This run uses the IHP SG13G2 PDK with a modified .lib file. The gates' delay, capacitance and power values were changed, so the results differ from those of the original IHP SG13G2. The other PDK files (.lef, .gds, wire RC) are unchanged.

### src/rtl/neokeon_state_xor_constant.sv
// Noekeon round-constant injection stage.
// XORs a 32-bit round constant into one 32-bit word of the 128-bit state
// (a0 = [127:96] by default) and registers the result with a valid flag.
// Optional build macro: NEOKEON_CONST_MASK_EN -- when defined only the low
// byte of constant1 is applied (Noekeon's 8-bit round constant).
module neokeon_state_xor_constant #(
  parameter int unsigned CONST_WORD = 0
) (
  input  logic         inClk,
  input  logic         inRst,
  input  logic         inValid,
  input  logic [127:0] inDataState,
  input  logic [31:0]  constant1,
  output logic [127:0] outDataState,
  output logic         outValid
);

  // A word index outside 0..3 has no meaning; stop elaboration.
  if (CONST_WORD > 32'd3) begin : g_bad_const_word
    $error("neokeon_state_xor_constant: CONST_WORD must be 0..3");
  end

  logic [31:0]  eff_const_s;
  logic [127:0] xor_mask_s;
  logic [127:0] data_r;
  logic         valid_r;

`ifdef NEOKEON_CONST_MASK_EN
  // Only the round-constant byte is injected; upper bits are don't-care.
  logic unused_const_hi_s;
  assign unused_const_hi_s = ^constant1[31:8];
  assign eff_const_s       = {24'h000000, constant1[7:0]};
`else
  assign eff_const_s = constant1;
`endif

  // Place the effective constant over the selected word; other words see zero.
  always_comb begin
    xor_mask_s = 128'h0;
    case (CONST_WORD)
      32'd0:   xor_mask_s[127:96] = eff_const_s;
      32'd1:   xor_mask_s[95:64]  = eff_const_s;
      32'd2:   xor_mask_s[63:32]  = eff_const_s;
      32'd3:   xor_mask_s[31:0]   = eff_const_s;
      default: xor_mask_s         = 128'h0;
    endcase
  end

  // Result register: cleared on reset, loaded only on valid, otherwise held.
  always_ff @(posedge inClk) begin
    if (inRst) begin
      data_r  <= 128'h0;
      valid_r <= 1'b0;
    end else begin
      valid_r <= inValid;
      if (inValid) begin
        data_r <= inDataState ^ xor_mask_s;
      end
    end
  end

  assign outDataState = data_r;
  assign outValid     = valid_r;

endmodule

### config.mk
export PLATFORM = ihp-sg13g2
export DESIGN_NAME = neokeon_state_xor_constant
export DESIGN_NICKNAME = d
export VERILOG_FILES = /design/src/rtl/neokeon_state_xor_constant.sv
export SDC_FILE = /design/constraint.sdc
export NUM_CORES = 1
export LEC_CHECK = 0
export BUFFER_PORTS_ARGS = -buffer_cell sg13g2_buf_2
export CAP_MARGIN = 25
export CORE_MARGIN = 20
export CORE_UTILIZATION = 30
export DETAILED_ROUTE_END_ITERATION = 12
export LIB_FILES = /design/modified/sg13g2_stdcell_typ_1p20V_25C.lib
export SLEW_MARGIN = 20
export SYNTH_ARGS = -nofsm -noshare
export SYNTH_HDL_FRONTEND = slang
export SYNTH_SLANG_ARGS = --single-unit
### constraint.sdc
create_clock -name inClk -period 0.8 [get_ports inClk]
set_input_delay 0.08 -clock inClk [delete_from_list [all_inputs] [get_ports inClk]]
set_output_delay 0.08 -clock inClk [all_outputs]
set_load 0.02 [all_outputs]
### ihp-sg13g2_excerpts/config.mk
# Some lines of ihp-sg13g2/config.mk
# The design's config.mk overrides what is set with ?=.
export DONT_USE_CELLS += \
sg13g2_lgcp_1 \
sg13g2_sighold \
sg13g2_slgcp_1 \
sg13g2_dfrbp_2
export IO_PLACER_V ?= Metal2
export IO_PLACER_H ?= Metal3
export CORE_MARGIN ?= 17.5
export PLACE_DENSITY ?= 0.65
export MIN_ROUTING_LAYER    ?= Metal2
export MAX_ROUTING_LAYER    ?= Metal5
### ihp-sg13g2_excerpts/tech.lef
# Some lines of ihp-sg13g2/lef/sg13g2_tech.lef
LAYER Metal2
  TYPE ROUTING ;
  DIRECTION VERTICAL ;
  PITCH 0.48 ;
  WIDTH 0.20 ;
END Metal2
LAYER Metal3
  TYPE ROUTING ;
  DIRECTION HORIZONTAL ;
  PITCH 0.42 ;
  WIDTH 0.20 ;
END Metal3
LAYER Metal4
  TYPE ROUTING ;
  DIRECTION VERTICAL ;
  PITCH 0.48 ;
  WIDTH 0.20 ;
END Metal4
LAYER Metal5
  TYPE ROUTING ;
  DIRECTION HORIZONTAL ;
  PITCH 0.42 ;
  WIDTH 0.20 ;
END Metal5
# Some lines of ihp-sg13g2/lef/sg13g2_stdcell.lef
SITE CoreSite
  CLASS CORE ;
  SIZE 0.48 BY 3.78 ;
END CoreSite
### ihp-sg13g2_excerpts/setRC.tcl
# Some lines of ihp-sg13g2/setRC.tcl
# kohm/um and pF/um, for estimates until the routed wires are extracted.
set_layer_rc -layer Metal2 -resistance 2.53519E-03 -capacitance 1.69121E-04
set_layer_rc -layer Metal3 -resistance 1.54329E-03 -capacitance 1.82832E-04
set_layer_rc -layer Metal4 -resistance 6.31424E-04 -capacitance 1.66454E-04
set_layer_rc -layer Metal5 -resistance 6.84051E-04 -capacitance 8.57431E-05
set_wire_rc -signal -resistance 2.07259E-03 -capacitance 1.73072E-04
set_wire_rc -clock -resistance 2.48603E-03 -capacitance 1.44812E-04
### ihp-sg13g2_excerpts/modified/cells.lib
/* Modified .lib (not the original IHP SG13G2 values) */
/* An excerpt, not the whole library; the values are the modified ones that the flow read. Cells:
   for some kinds of gate, the type with the most instances after synthesis (run 1). Some cells of
   the worst setup path after layout (run 1) are included. Some of that path's arcs have their delay
   table, with only the index points near the path's slews and loads. Of an arc's conditions, only
   those that set its delay on the path are kept. The other tables are samples, cut to their first
   index points. Everything else is left out. */
/* /design/modified/sg13g2_stdcell_typ_1p20V_25C.lib (modified) */
library (sg13g2_stdcell_typ_1p20V_25C) {
  delay_model : table_lookup;
  capacitive_load_unit (1,pf);
  leakage_power_unit : "1pW";
  time_unit : "1ns";
  voltage_unit : "1V";
  nom_voltage : 1.2;
  power_lut_template (POWER_7x7ds1) {
    variable_1 : input_transition_time;
    variable_2 : total_output_net_capacitance;
  }
  lu_table_template (TIMING_DELAY_7x7ds1) {
    variable_1 : input_net_transition;
    variable_2 : total_output_net_capacitance;
  }
  power_lut_template (passive_POWER_7x1ds1) {
    variable_1 : input_transition_time;
  }
  cell (sg13g2_a21oi_1) {
    area : 9.072;
    cell_leakage_power : 167.136;
    pin (Y) {
      direction : "output";
      function : "!((A1*A2)+B1)";
      max_capacitance : 0.3;
      internal_power () {
        related_pin : "B1";
        rise_power (POWER_7x7ds1) {
          index_1 ("0.0186, 0.0966");
          index_2 ("0.001, 0.0234");
          values ( \
            "0.00196225, 0.00235377", \
            "0.00191024, 0.00213601" \
          );
        }
      }
    }
    pin (A1) {
      direction : "input";
      capacitance : 0.00373726;
      rise_capacitance : 0.00370254;
      fall_capacitance : 0.00377198;
    }
    pin (A2) {
      direction : "input";
      capacitance : 0.00378137;
      rise_capacitance : 0.00383882;
      fall_capacitance : 0.00372392;
    }
    pin (B1) {
      direction : "input";
      capacitance : 0.00356908;
      rise_capacitance : 0.00365651;
      fall_capacitance : 0.00348166;
    }
  }
  cell (sg13g2_a21oi_2) {
    area : 14.5152;
    pin (Y) {
      direction : "output";
      function : "!((A1*A2)+B1)";
      max_capacitance : 0.6;
      timing () {
        related_pin : "A2";
        timing_sense : negative_unate;
        timing_type : combinational;
        cell_rise (TIMING_DELAY_7x7ds1) {
          index_1 ("0.0186, 0.0966, 0.174");
          index_2 ("0.001, 0.0468");
          values ( \
            "0.0499755, 0.182009", \
            "0.0769776, 0.214479", \
            "0.0926444, 0.241757" \
          );
        }
      }
    }
    pin (A1) {
      direction : "input";
      capacitance : 0.00720817;
      rise_capacitance : 0.00714006;
      fall_capacitance : 0.00727627;
    }
    pin (A2) {
      direction : "input";
      capacitance : 0.00753955;
      rise_capacitance : 0.00765249;
      fall_capacitance : 0.00742661;
    }
    pin (B1) {
      direction : "input";
      capacitance : 0.00699374;
      rise_capacitance : 0.00716925;
      fall_capacitance : 0.00681821;
    }
  }
  cell (sg13g2_buf_2) {
    area : 9.072;
    pin (X) {
      direction : "output";
      function : "A";
      max_capacitance : 0.6;
      timing () {
        related_pin : "A";
        timing_sense : positive_unate;
        timing_type : combinational;
        cell_fall (TIMING_DELAY_7x7ds1) {
          index_1 ("0.0186, 0.0966");
          index_2 ("0.001, 0.0468");
          values ( \
            "0.0506696, 0.101731", \
            "0.0807828, 0.132924" \
          );
        }
      }
    }
    pin (A) {
      direction : "input";
      capacitance : 0.00238353;
      rise_capacitance : 0.00242333;
      fall_capacitance : 0.00234372;
    }
  }
  cell (sg13g2_buf_4) {
    area : 14.5152;
    cell_leakage_power : 337.354;
    pin (X) {
      direction : "output";
      function : "A";
      max_capacitance : 1.2;
    }
    pin (A) {
      direction : "input";
      capacitance : 0.00336896;
      rise_capacitance : 0.00351187;
      fall_capacitance : 0.00322605;
    }
  }
  cell (sg13g2_dfrbpq_1) {
    area : 48.9888;
    cell_leakage_power : 673.881;
    pin (Q) {
      direction : "output";
      function : "IQ";
      max_capacitance : 0.3;
      timing () {
        related_pin : "CLK";
        timing_sense : non_unate;
        timing_type : rising_edge;
        cell_rise (TIMING_DELAY_7x7ds1) {
          index_1 ("0.0186, 0.0966, 0.174");
          index_2 ("0.001, 0.0234");
          values ( \
            "0.151623, 0.214909", \
            "0.188067, 0.251911", \
            "0.212965, 0.276693" \
          );
        }
      }
    }
    pin (CLK) {
      direction : "input";
      capacitance : 0.00268659;
      rise_capacitance : 0.00288027;
      fall_capacitance : 0.00246063;
      internal_power () {
        rise_power (passive_POWER_7x1ds1) {
          index_1 ("0.0186, 0.0966");
          values ( \
            "0.0142504, 0.013752" \
          );
        }
      }
    }
    pin (D) {
      direction : "input";
      capacitance : 0.00137703;
      rise_capacitance : 0.00136724;
      fall_capacitance : 0.00138683;
    }
    pin (RESET_B) {
      direction : "input";
      capacitance : 0.00493406;
      rise_capacitance : 0.00494369;
      fall_capacitance : 0.00492603;
    }
    ff (IQ,IQN) {
      clear : "RESET_B'";
      clocked_on : "CLK";
      next_state : "D";
    }
  }
  cell (sg13g2_dlygate4sd3_1) {
    area : 16.3296;
    pin (X) {
      direction : "output";
      function : "A";
      max_capacitance : 0.3;
      timing () {
        related_pin : "A";
        timing_sense : positive_unate;
        timing_type : combinational;
        cell_fall (TIMING_DELAY_7x7ds1) {
          index_1 ("0.0186, 0.0966");
          index_2 ("0.001, 0.0234");
          values ( \
            "0.297912, 0.362753", \
            "0.333722, 0.398544" \
          );
        }
      }
    }
    pin (A) {
      direction : "input";
      capacitance : 0.00136659;
      rise_capacitance : 0.00134968;
      fall_capacitance : 0.00138352;
    }
  }
  cell (sg13g2_inv_2) {
    area : 7.2576;
    cell_leakage_power : 109.582;
    pin (Y) {
      direction : "output";
      function : "!(A)";
      max_capacitance : 0.6;
      timing () {
        related_pin : "A";
        timing_sense : negative_unate;
        timing_type : combinational;
        cell_rise (TIMING_DELAY_7x7ds1) {
          index_1 ("0.0186, 0.0966, 0.174");
          index_2 ("0.001, 0.0468");
          values ( \
            "0.0125173, 0.0590115", \
            "0.0235644, 0.0887012", \
            "0.0289286, 0.112073" \
          );
        }
      }
    }
    pin (A) {
      direction : "input";
      capacitance : 0.00680986;
      rise_capacitance : 0.00693168;
      fall_capacitance : 0.00668802;
    }
  }
  cell (sg13g2_nand2b_1) {
    area : 9.072;
    cell_leakage_power : 160.772;
    pin (Y) {
      direction : "output";
      function : "!(!A_N*B)";
      max_capacitance : 0.3;
      timing () {
        related_pin : "A_N";
        timing_sense : positive_unate;
        timing_type : combinational;
        cell_rise (TIMING_DELAY_7x7ds1) {
          index_1 ("0.0186, 0.0966, 0.174");
          index_2 ("0.001, 0.0234, 0.039");
          values ( \
            "0.0541735, 0.122266, 0.167527", \
            "0.0888587, 0.157544, 0.203001", \
            "0.110734, 0.180048, 0.225432" \
          );
        }
      }
      internal_power () {
        related_pin : "B";
        rise_power (POWER_7x7ds1) {
          index_1 ("0.0186, 0.0966, 0.174");
          index_2 ("0.001, 0.0234");
          values ( \
            "0.00236301, 0.00254011", \
            "0.00219568, 0.00238755", \
            "0.00234649, 0.00231776" \
          );
        }
      }
    }
    pin (A_N) {
      direction : "input";
      capacitance : 0.0019507;
      rise_capacitance : 0.00197673;
      fall_capacitance : 0.00192467;
    }
    pin (B) {
      direction : "input";
      capacitance : 0.00263207;
      rise_capacitance : 0.00273503;
      fall_capacitance : 0.00252912;
    }
  }
  cell (sg13g2_nor2b_1) {
    area : 9.072;
    cell_leakage_power : 184.966;
    pin (Y) {
      direction : "output";
      function : "!(A+!B_N)";
      max_capacitance : 0.3;
      timing () {
        related_pin : "A";
        timing_sense : negative_unate;
        timing_type : combinational;
        cell_rise (TIMING_DELAY_7x7ds1) {
          index_1 ("0.0186, 0.0966");
          index_2 ("0.001, 0.0234, 0.039");
          values ( \
            "0.0370881, 0.176492, 0.271169", \
            "0.0611668, 0.213528, 0.308325" \
          );
        }
      }
    }
    pin (A) {
      direction : "input";
      capacitance : 0.00283578;
      rise_capacitance : 0.00290746;
      fall_capacitance : 0.00276409;
    }
    pin (B_N) {
      direction : "input";
      capacitance : 0.00219795;
      rise_capacitance : 0.00222725;
      fall_capacitance : 0.00216867;
    }
  }
  cell (sg13g2_o21ai_1) {
    area : 9.072;
    cell_leakage_power : 140.57;
    pin (Y) {
      direction : "output";
      function : "!((A1+A2)*B1)";
      max_capacitance : 0.3;
      timing () {
        related_pin : "A1";
        timing_sense : negative_unate;
        timing_type : combinational;
        cell_rise (TIMING_DELAY_7x7ds1) {
          index_1 ("0.0186, 0.0966, 0.174");
          index_2 ("0.001, 0.0234");
          values ( \
            "0.0741941, 0.248226", \
            "0.105837, 0.284196", \
            "0.126411, 0.314979" \
          );
        }
      }
    }
    pin (A1) {
      direction : "input";
      capacitance : 0.0032704;
      rise_capacitance : 0.00336025;
      fall_capacitance : 0.00318055;
    }
    pin (A2) {
      direction : "input";
      capacitance : 0.00324038;
      rise_capacitance : 0.00342171;
      fall_capacitance : 0.00305905;
    }
    pin (B1) {
      direction : "input";
      capacitance : 0.00311334;
      rise_capacitance : 0.00320063;
      fall_capacitance : 0.00302605;
    }
  }
  cell (sg13g2_tiehi) {
    area : 7.2576;
    cell_leakage_power : 89.4218;
    pin (L_HI) {
      direction : "output";
      function : "1";
    }
  }
  cell (sg13g2_xnor2_1) {
    area : 14.5152;
    cell_leakage_power : 175.29;
    pin (Y) {
      direction : "output";
      function : "!(A^B)";
      max_capacitance : 0.3;
      timing () {
        related_pin : "B";
        timing_sense : positive_unate;
        timing_type : combinational;
        when : "A";
        cell_fall (TIMING_DELAY_7x7ds1) {
          index_1 ("0.0186, 0.0966");
          index_2 ("0.001, 0.0234, 0.039");
          values ( \
            "0.0669041, 0.151767, 0.210935", \
            "0.0966809, 0.183788, 0.243161" \
          );
        }
      }
    }
    pin (A) {
      direction : "input";
      capacitance : 0.00489096;
      rise_capacitance : 0.00491983;
      fall_capacitance : 0.00486208;
    }
    pin (B) {
      direction : "input";
      capacitance : 0.00442683;
      rise_capacitance : 0.00444536;
      fall_capacitance : 0.0044083;
    }
  }
}
The following results are with the modified .lib, not the original.
==> Cells and area after synthesis (run 1), for the excerpt's cell types <==
{ "synth_cells_by_type": {"columns": ["cell", "n", "total_area_um2"], "rows": [
  ["dfrbpq_1", 129, 6319.6],
  ["a21oi_1", 128, 1161.2],
  ["nand2b_1", 96, 870.9],
  ["xnor2_1", 32, 464.5],
  ["o21ai_1", 32, 290.3],
  ["buf_4", 15, 217.7],
  ["buf_2", 4, 36.3],
  ["nor2b_1", 1, 9.1],
  ["inv_2", 1, 7.3],
  ["tiehi", 1, 7.3],
  ["types not in the excerpt (4)", 120, 1404.3],
  ["total", 559, 10788.4]
]} }

==> Worst setup path after layout (run 1), arc by arc <==
Loads are pin plus wire capacitance. Wire resistance can move a delay away from a plain table lookup.
{ "layout_launch": {"kind": "input to register", "input_arrival_ns": 0.0800} }
{ "layout_arcs": {"columns": ["cell", "arc", "edges", "wire_delay_in_ns", "in_slew_ns", "fanout", "output_load_pF", "cell_delay_ns", "t_out_ns"], "rows": [
  ["dlygate4sd3_1", "A to X", "fall to fall", 0.0000, 0.0001, 1, 0.0102, 0.3160, 0.3960],
  ["buf_2", "A to X", "fall to fall", 0.0002, 0.0481, 1, 0.0104, 0.0726, 0.4688],
  ["xnor2_1", "B to Y", "fall to fall", 0.0002, 0.0243, 1, 0.0048, 0.0834, 0.5523],
  ["dlygate4sd3_1", "A to X", "fall to fall", 0.0000, 0.0451, 1, 0.0106, 0.3377, 0.8901],
  ["a21oi_2", "A2 to Y", "fall to rise", 0.0002, 0.0491, 1, 0.0040, 0.0693, 0.9595]
]} }
{ "layout_path_end": {"arrival_time_ns": 0.9596, "required_time_ns": 0.9597, "slack_ns": 0.0002} }

The following results are with the modified .lib, not the original.
==> flow_metrics.py, run 1 <==
metrics = {
    "timing": {
        "drv_fanout": 1,
        "fmax_mhz": 1250,
        "setup_violations": 0,
        "fin_worst_skew_ns": 0,
        "slew_viol_final": 0,
        "hold_viol_final": 0,
        "worst_pin_slew_ns": 0.1550,
        "maxSlewHeadroom_pct": 93.82,
        "period_share_pct": 99.98,
        "rsz0062_at_grt": "no",
        "period_needed_ns": 0.7998,
        "finalSetupTns_ns": 0,
    },
    "synthesis": {
        "yosysSeqAreaShare_pct": 58.58,
        "synth_cell_types": 14,
        "synth-simple-area-share_pct": 14.61,
        "syn_inst": 559,
        "synth_compound_area_share_pct": 13.45,
        "synth.area.top_cells": "dfrbpq_1 (59%), a21oi_1 (11%), nand2b_1 (8.1%), nand2_1 (6.5%), buf_16 (4.6%)",
        "synth.area.mux_share_pct": 0,
        "synth_comb_area_leader": "simple AND/OR/NAND/NOR gates",
        "synth_xor_area_share_pct": 4.305,
        "syn-cell-area_mm2": 0.01079,
        "yosysWarnings": 1,
        "yosys.area.top_type": "dfrbpq_1",
        "yosysTopAreaCellShare_pct": 58.58,
        "avgSynthCellArea_um2": 19.30,
        "ys_seq_elements": 129,
    },
    "drt": {
        "wirelength_um": 30280,
        "wl_metal3_um": 13390,
        "drt_iter0_drc": 215,
        "first_pass_iters": 4,
        "metal2Wirelength_um": 16100,
        "via_per_inst": 4.775,
        "drcViolationCount": 0,
        "route.metal4.wl_um": 786,
        "top_layer": "Metal4",
        "wl_per_cell_um": 24.99,
        "vias": 5787,
        "antenna_left": 0,
    },
    "grt": {
        "grt_overflow": 0,
        "grt_pass1_wl_um": 44190,
        "track_usage_pct": 7.438,
        "grt_pass1_vias": 6209,
        "grt_max_degree": 17,
        "antenna_found_initial": 0,
    },
    "power": {
        "p_leak_nw": 1772,
        "swShare_pct": 13.20,
        "p_switching_mw": 3.290,
        "p_clk_share_pct": 42.0,
        "powerDensity_mw_per_mm2": 1378,
        "p_int_mw": 21.63,
        "peakVddDrop_mv": 32.16,
        "report.power.total_mw": 24.92,
        "combPwrFrac_pct": 10.0,
        "p_seq_share_pct": 48.0,
    },
    "floorplan": {
        "coreArea_mm2": 0.03503,
        "die-area_mm2": 0.05273,
        "die-height_um": 229.6,
        "n_tap_cell": 0,
        "rows": 49,
        "start_util_pct": 30.80,
        "ioPinCount": 292,
        "die_w_um": 229.6,
    },
    "clocking": {
        "root_buffer": "buf_8",
        "clk_latency_ns": 0.28,
        "clk_pin_slew_ns": 0.02,
        "cts_tree": "built",
        "cts_buffer_depth": 3,
        "clkSinkCount": 129,
        "htree_num_levels": 5,
        "numCtsBuffers": 49,
    },
    "worst_hold_path": {
        "hold_path.class": "input port to flop",
    },
    "place": {
        "gp_congestion": 0.5740,
        "dpl.hpwl_um": 22050,
        "port_buffers": 291,
    },
    "outcome": {
        "outcome": "finished with violations",
        "violations": "max-fanout violations",
    },
    "critical_path": {
        "crit_arrival_ns": 0.96,
        "worstPathRequired_ns": 0.96,
        "path_max_fanout": 1,
        "end_kind": "flop",
        "worstSetupStartpointType": "input port",
        "critical_path_class": "input port to flop",
    },
    "final_layout": {
        "diodes": 0,
        "multiInputGateArea_mm2": 0.003504,
        "area_growth_pct": 67.56,
        "register_area_mm2": 0.006320,
        "fill_cells": 1913,
        "drive_gt1_share_pct": 30.20,
        "layout.nets": 1376,
    },
    "flow_run": {
        "maxCapViolations": 0,
    },
}
-- metrics by stage --
| step | util, % | cells | area (um2) | hold WS, ns | setup slack, ns |
|---|---|---|---|---|---|
| 6_report | 51.61 | 1212 | 18080 | 0.01522 | 0.0001594 |
| 3_3_place_gp | 40.40 | 1015 | 14150 | 0.2425 | 0.1043 |
| 4_1_cts | 51.57 | 1212 | 18070 | 0.00001574 | 0.07208 |
| 2_1_floorplan | - | 687 | 11720 | 0.1879 | 0.2712 |
| 5_1_grt | 51.61 | 1212 | 18080 | 0.005776 | 0.004866 |
| 3_5_place_dp | 40.40 | 1015 | 14150 | 0.2470 | 0.07612 |
-- final cells by class --
cell class,count,share of cell area (%)
Multi-Input combinational cell,385,19.38
Sequential cell,129,34.96
Clock buffer,50,8.371
Tie cell,129,5.179
Inverter,1,0.04015
Timing Repair Buffer,518,32.07
-- routing by layer --
| layer | vias to the layer above | global-route usage [%] |
|---|---|---|
| Metal4 | 0 | 0.3597 |
| Metal3 | 79 | 11.94 |
| Metal2 | 2582 | 18.14 |
| Metal5 | - | 0 |
| Metal1 | 3126 | - |
-- power groups by stage --
| stage | Clock (mW) | Combinational, mW | Sequential (mW) |
|---|---|---|---|
| 6_report | 10.5 | 2.48 | 12.0 |
| 5_1_grt | 10.9 | 2.65 | 12.0 |
| 3_5_place_dp | 0 | 1.77 | 12.0 |
| 3_3_place_gp | 0 | 1.76 | 12.0 |
| 4_1_cts | 10.6 | 2.45 | 12.0 |
| 2_1_floorplan | 0 | 0.811 | 12.2 |
-- cells in the final DEF (no fill, tap or decap), drive strengths merged --
cell         netlist  layout
buf               43     421
dlygate4sd3        0     147
dfrbpq           129     129
tiehi              1     129
a21oi            128     128
nand2             96      96
nand2b            96      96
xnor2             32      32
o21ai             32      32
inv                1       1
nor2b              1       1
-- path summary, 6_finish.rpt --
kind,from,slack (ns),end,cells after the start
worst min-delay path,constant1[2],0.02,outDataState[98]$_SDFFE_PP0P_,3
worst min register to register,outDataState[19]$_SDFFE_PP0P_,0.29,outDataState[19]$_SDFFE_PP0P_,2
worst max register to register,outDataState[37]$_SDFFE_PP0P_,0.04,outDataState[37]$_SDFFE_PP0P_,3
worst max-delay path,constant1[7],0.0002,outDataState[103]$_SDFFE_PP0P_,5
-- repair_timing --
item | in CTS | in global routing
endpoints found under the hold margin | 123 | 0
gates resized for setup | 0 | 2
setup endpoints to repair | 0 | 2
hold buffers | 147 | 0
setup buffers | 0 | 0
-- state kept, by name, summed over array words and instances (netlist names) --
signal	count
outDataState	128
outValid	1
-- critical path, stage by stage --
cell           delay, ns
dlygate4sd3_1       0.32
buf_2               0.07
xnor2_1             0.08
dlygate4sd3_1       0.34
a21oi_2             0.07
-- logic make-up (layout without fill, tap and decap cells) --
group	after synthesis	after routing
buffers and inverters	44	569
DFF	129	129
and+or+nand+nor	193	193
AOI/OAI and AO/OA	160	160
xor gates and xnor gates	32	32
other	1	129
-- cell usage after synthesis --
cell type	count
xnor2_1	32
buf_4	15
tiehi	1
a21oi_1	128
o21ai_1	32
dfrbpq_1	129
nand2b_1	96
inv_2	1
buf_1	6
nor2b_1	1
nand2_1	96
buf_16	11
buf_8	7
buf_2	4
No activity file was read; power rests on OpenSTA's default activity.
==> run 2: changes to the inputs <==
==> constraint.sdc (replaced) <==
create_clock -name inClk -period 0.9 [get_ports inClk]
set_input_delay 0.09 -clock inClk [delete_from_list [all_inputs] [get_ports inClk]]
set_output_delay 0.09 -clock inClk [all_outputs]
set_load 0.02 [all_outputs]
The following results are with the modified .lib, not the original.
==> run 2 against run 1 <==
Effect of this change:
- the flow still finishes with violations (max-fanout violations)
- routed wire length is 0.48% lower
- design area is 1.2% lower
- sequential share of layout area is 0.42 points higher
- count of clock-buffer cells in the layout stayed put
- via count is 1.1% lower
- combinational power is 15% lower
- worst setup slack better by 0.13 ns
- clock power is 11% lower
==> flow_metrics.py, run 2 (synthesis gave the netlist of run 1 again) <==
metrics = {
    "outcome": {
        "outcome": "finished with violations",
        "violations": "max-fanout violations",
    },
    "power": {
        "powerDensity_mw_per_mm2": 1236,
        "peakVddDrop_mv": 18.52,
        "combPwrFrac_pct": 9.6,
        "p_switching_mw": 2.935,
        "p_leak_nw": 1772,
        "swShare_pct": 13.29,
        "p_clk_share_pct": 42.3,
        "p_seq_share_pct": 48.1,
        "p_int_mw": 19.15,
    },
    "floorplan": {
        "n_tap_cell": 0,
        "coreArea_mm2": 0.03503,
        "rows": 49,
        "start_util_pct": 30.80,
        "die_w_um": 229.6,
        "ioPinCount": 292,
        "die-height_um": 229.6,
        "die-area_mm2": 0.05273,
    },
    "drt": {
        "vias": 5723,
        "route.metal4.wl_um": 689,
        "wirelength_um": 30140,
        "metal2Wirelength_um": 16160,
        "drt_iter0_drc": 237,
        "drcViolationCount": 0,
        "wl_metal3_um": 13290,
        "first_pass_iters": 4,
        "wl_per_cell_um": 25.03,
        "via_per_inst": 4.753,
        "antenna_left": 0,
    },
    "clocking": {
        "clk_pin_slew_ns": 0.02,
        "root_buffer": "buf_8",
        "htree_num_levels": 5,
        "cts_buffer_depth": 3,
        "clk_latency_ns": 0.28,
        "cts_tree": "built",
        "cts-resized-gates": 0,
        "clkSinkCount": 129,
        "numCtsBuffers": 49,
    },
    "critical_path": {
        "r2r_slack_ns": 0.41,
        "path_max_fanout": 1,
        "crit_arrival_ns": 0.94,
        "worstSetupStartpointType": "input port",
        "critical_path_class": "input port to flop",
        "worst_path_most_repeated_cell": "dlygate4sd3_1",
        "cp_cell_sequence": "dlygate4sd3_1 > buf_2 > xnor2_1 > dlygate4sd3_1 > a21oi_1",
        "cpMaxStageDelayCell": "dlygate4sd3_1",
        "slowest_delay_ns": 0.32,
        "end_kind": "flop",
        "worstPathRequired_ns": 1.07,
    },
    "final_layout": {
        "drive_gt1_share_pct": 30.23,
        "fin_util_pct": 50.99,
        "diodes": 0,
        "final_common_cell": "buf_2",
        "area_growth_pct": 65.56,
        "register_area_mm2": 0.006320,
        "multiInputGateArea_mm2": 0.003493,
        "fill_cells": 1982,
        "largest_reg_flops": 128,
        "layout.nets": 1368,
        "final_cell_mix": "buf_2 (301), dlygate4sd3_1 (130), dfrbpq_1 (129), tiehi (129), a21oi_1 (128)",
    },
    "grt": {
        "grt_pass1_vias": 5978,
        "track_usage_pct": 7.457,
        "grt_overflow": 0,
        "grt_max_degree": 17,
        "grt_pass1_wl_um": 44120,
        "antenna_found_initial": 0,
    },
    "timing": {
        "fmax_mhz": 1295,
        "finalSetupTns_ns": 0,
        "worst_pin_slew_ns": 0.1602,
        "slew_viol_final": 0,
        "setup_violations": 0,
        "fin_worst_skew_ns": 0,
        "period_needed_ns": 0.7724,
        "period_share_pct": 85.82,
        "rsz0062_at_grt": "no",
        "hold_viol_final": 0,
        "maxSlewHeadroom_pct": 93.61,
        "drv_fanout": 1,
    },
    "worst_hold_path": {
        "hold_path.class": "input port to flop",
    },
    "place": {
        "dpl.hpwl_um": 22520,
        "gp_congestion": 0.5749,
        "port_buffers": 291,
    },
    "flow_run": {
        "maxCapViolations": 0,
    },
}
run 2: cell count changes in the layout (fill, tap and decap cells not counted):
cell,previous run,this run
buf_2,304,301
buf_4,1,5
a21oi_1,126,128
dlygate4sd3_1,147,130
buf_8,42,41
a21oi_2,2,0
buf_1,58,67
run 2: final timing paths:
kind | startpoint | end | cells after the start
worst max register to register | outDataState[127]$_SDFFE_PP0P_ | outDataState[127]$_SDFFE_PP0P_ | 2
worst min register to register | outDataState[18]$_SDFFE_PP0P_ | outDataState[18]$_SDFFE_PP0P_ | 2
worst max-delay path | constant1[12] | outDataState[108]$_SDFFE_PP0P_ | 5
worst min-delay path | inDataState[111] | outDataState[111]$_SDFFE_PP0P_ | 3
run 2: final cells by class:
type	instances	area share, %
flip-flops and latches	129	35.38
tie cells	129	5.242
multi-input cells	385	19.56
clock buffers	50	8.472
inverters	1	0.04063
repair buffers	510	31.31
run 2: layer usage:
layer | vias to the layer above | share of wire, % | GRT usage (%)
Metal3 | 93 | 44 | 11.69
Metal1 | 3109 | - | -
Metal5 | - | 0 | 0
Metal2 | 2521 | 54 | 18.66
Metal4 | 0 | 2.3 | 0.2259
run 2: power by group through the flow:
stage	Clock (mW)	Combinational [mW]	Sequential [mW]
final	9.33	2.12	10.6
after global routing	9.76	2.28	10.6
after CTS	9.50	2.11	10.6
after detailed placement	0	1.60	10.7
after global placement	0	1.58	10.7
after floorplan	0	0.721	10.9
run 2: repair_timing:
action                                 4_1_cts  5_1_grt
setup buffers                                0        0
endpoints found under the hold margin      115        1
hold buffers                               129        1
run 2: critical path: cells and delay by family:
family | cells | cell delay (ns)
buf+inv | 3 | 0.70
xor+xnor | 1 | 0.08
compound gates | 1 | 0.07
run 2: stage by stage:
stage / hold WS [ns] / cell area [um2] / setup WS, ns / instances / power (mW)
after global placement: 0.2558 / 14220 / 0.1642 / 1023 / 12.26
after global routing: 0.006026 / 17860 / 0.1134 / 1204 / 22.69
after CTS: 0.001571 / 17840 / 0.1640 / 1203 / 22.24
after floorplan: 0.1979 / 11720 / 0.3612 / 687 / 11.58
final: 0.02374 / 17860 / 0.1276 / 1204 / 22.08
after detailed placement: 0.2558 / 14220 / 0.06242 / 1024 / 12.28
==> run 3: changes to the inputs <==
--- a/config.mk
+++ b/config.mk
@@ -6,7 +6,7 @@
 export NUM_CORES = 1
 export LEC_CHECK = 0
 export BUFFER_PORTS_ARGS = -buffer_cell sg13g2_buf_2
-export CAP_MARGIN = 25
+export CAP_MARGIN = 40
 export CORE_MARGIN = 20
 export CORE_UTILIZATION = 30
 export DETAILED_ROUTE_END_ITERATION = 12
==> constraint.sdc (replaced) <==
create_clock -name inClk -period 1 [get_ports inClk]
set_input_delay 0.1 -clock inClk [delete_from_list [all_inputs] [get_ports inClk]]
set_output_delay 0.1 -clock inClk [all_outputs]
set_load 0.02 [all_outputs]
The following results are with the modified .lib, not the original.
==> run 3 against run 2 <==
Effect of this change:
- the flow finishes with violations (negative hold slack, max-fanout violations)
- worst setup slack improved by 0.045 ns
- register-to-register slack improved by 0.11 ns
- design area decreased by 3.1%
- combinational power decreased by 17%
- critical path depth increased by 2
- utilization decreased by 1.6 points
- first-iteration DRC count decreased by 14%
- sequential power decreased by 9.7%
- sequential share of layout area increased by 1.1 points
==> flow_metrics.py, run 3 (synthesis gave the netlist of run 1 again) <==
metrics = {
    "clocking": {
        "clk_pin_slew_ns": 0.02,
        "clk_latency_ns": 0.28,
        "cts_tree": "built",
        "clkSinkCount": 129,
        "root_buffer": "buf_8",
        "cts_buffer_depth": 3,
        "postCtsSetupRepairBufs": 0,
        "numCtsBuffers": 49,
        "htree_num_levels": 5,
    },
    "floorplan": {
        "start_util_pct": 30.80,
        "die-height_um": 229.6,
        "rows": 49,
        "die-area_mm2": 0.05273,
        "ioPinCount": 292,
        "coreArea_mm2": 0.03503,
        "die_w_um": 229.6,
        "n_tap_cell": 0,
    },
    "worst_hold_path": {
        "hold_path.class": "input port to flop",
        "holdPathEnd": "outDataState[59]$_SDFFE_PP0P_",
        "min_from": "inRst",
        "whs_path_depth": 2,
    },
    "critical_path": {
        "cp_cell_sequence": "dlygate4sd3_1 > buf_8 > buf_8 > buf_4 > buf_1 > nand2_1 > a21oi_1",
        "timing.rr.start": "outDataState[3]$_SDFFE_PP0P_",
        "cpMaxStageDelayCell": "dlygate4sd3_1",
        "path_max_fanout": 8,
        "path_delay_family": "buffers and inverters",
        "path_buf_inv": 5,
        "critical_path_class": "input port to flop",
        "worstSetupStartpointType": "input port",
        "end_kind": "flop",
        "r2r_slack_ns": 0.52,
        "worst-path-stages": 7,
        "worstPathRequired_ns": 1.15,
        "worst_path_most_repeated_cell": "buf_8",
        "rr_endpoint": "outDataState[3]$_SDFFE_PP0P_",
        "slowest_delay_ns": 0.32,
        "r2r_cells": 2,
        "crit_arrival_ns": 0.98,
    },
    "power": {
        "peakVddDrop_mv": 14.25,
        "powerDensity_mw_per_mm2": 1140,
        "p_leak_nw": 1810,
        "report.power.total_mw": 19.74,
    },
    "final_layout": {
        "area_growth_pct": 60.48,
        "drive_gt1_share_pct": 30.96,
        "final_cell_mix": "buf_2 (302), dfrbpq_1 (129), tiehi (129), a21oi_1 (128), dlygate4sd3_1 (106)",
        "final_common_cell": "buf_2",
        "stdcell_count": 1166,
        "largest_reg_flops": 128,
        "diodes": 0,
        "layout.nets": 1330,
    },
    "place": {
        "dpl.cell_count": 1010,
        "pre_cts_slack_ns": 0.1799,
        "gp_congestion": 0.5795,
        "port_buffers": 291,
        "dpl.hpwl_um": 22160,
    },
    "timing": {
        "period_needed_ns": 0.8273,
        "period_share_pct": 82.73,
        "maxSlewHeadroom_pct": 93.41,
        "fin_ws_ns": 0.1727,
        "slew_viol_final": 0,
        "setup_violations": 0,
        "drv_fanout": 1,
        "rsz0062_at_grt": "no",
        "worst_pin_slew_ns": 0.1652,
        "finalHoldWorstSlack_ns": -0.001843,
        "finalSetupTns_ns": 0,
        "fin_worst_skew_ns": 0,
        "hold_viol_final": 1,
        "fmax_mhz": 1209,
    },
    "drt": {
        "drt_iter0_drc": 205,
        "first_pass_iters": 4,
        "vias": 5624,
        "wl_per_cell_um": 25.35,
        "drcViolationCount": 0,
        "antenna_left": 0,
        "wl_metal3_um": 13200,
        "via_per_inst": 4.823,
        "metal2Wirelength_um": 15680,
        "route.metal4.wl_um": 676,
        "wirelength_um": 29560,
    },
    "grt": {
        "grt_use_metal4_pct": 0.2008,
        "grt_max_degree": 17,
        "grt_pass1_vias": 5960,
        "grt_overflow": 0,
        "antenna_found_initial": 0,
        "top_usage_layer": "Metal2",
        "track_usage_pct": 7.313,
        "metal3_usage_pct": 11.82,
        "grt_util_metal2_pct": 17.88,
        "grt_pass1_wl_um": 43380,
    },
    "flow_run": {
        "maxCapViolations": 0,
    },
    "outcome": {
        "outcome": "finished with violations",
        "violations": "negative hold slack, max-fanout violations",
    },
}
## run 3: where the power goes
group / switching, mW / internal, mW
logic: 0.719 / 1.04
clock network: 1.82 / 6.58
registers: 0.0967 / 9.47
total: 2.64 / 17.1
## run 3: routing by layer
layer   share of wire, %  vias up
Metal3                45       63
Metal4               2.3        0
Metal1                 -     3035
Metal2                53     2526
Metal5                 0        -
## run 3: final cells by class
cell class	count	area, um2
Timing Repair Buffer	472	5044
Tie cell	129	936.2
Sequential cell	129	6320
Fill cell	2017	17720
Multi-Input combinational cell	385	3493
Clock buffer	50	1513
Inverter	1	7.258
## run 3: repair_timing
action	CTS	global route
gates resized for setup	0	2
hold buffers	104	3
endpoints found under the hold margin	101	3
setup endpoints to repair	0	1
## run 3: metrics by stage
stage | utilization, % | hold WS, ns | cell area (um2)
4_1_cts | 49.29 | 0.0002639 | 17270
6_report | 49.43 | -0.001843 | 17310
2_1_floorplan | - | 0.2079 | 11720
5_1_grt | 49.43 | 0.001051 | 17310
3_3_place_gp | 40.12 | 0.2662 | 14050
3_5_place_dp | 40.12 | 0.2688 | 14050
## run 3: worst max-delay path by stage
stage | from | endpoint | slack, ns
finish | inValid | outDataState[71]$_SDFFE_PP0P_ | 0.17
global route | inValid | outDataState[52]$_SDFFE_PP0P_ | 0.13
CTS | inValid | outDataState[59]$_SDFFE_PP0P_ | 0.04
detailed placement | inRst | outDataState[52]$_SDFFE_PP0P_ | 0.18
global placement | inRst | outDataState[52]$_SDFFE_PP0P_ | 0.22
floorplan | inValid | outDataState[100]$_SDFFE_PP0P_ | 0.45
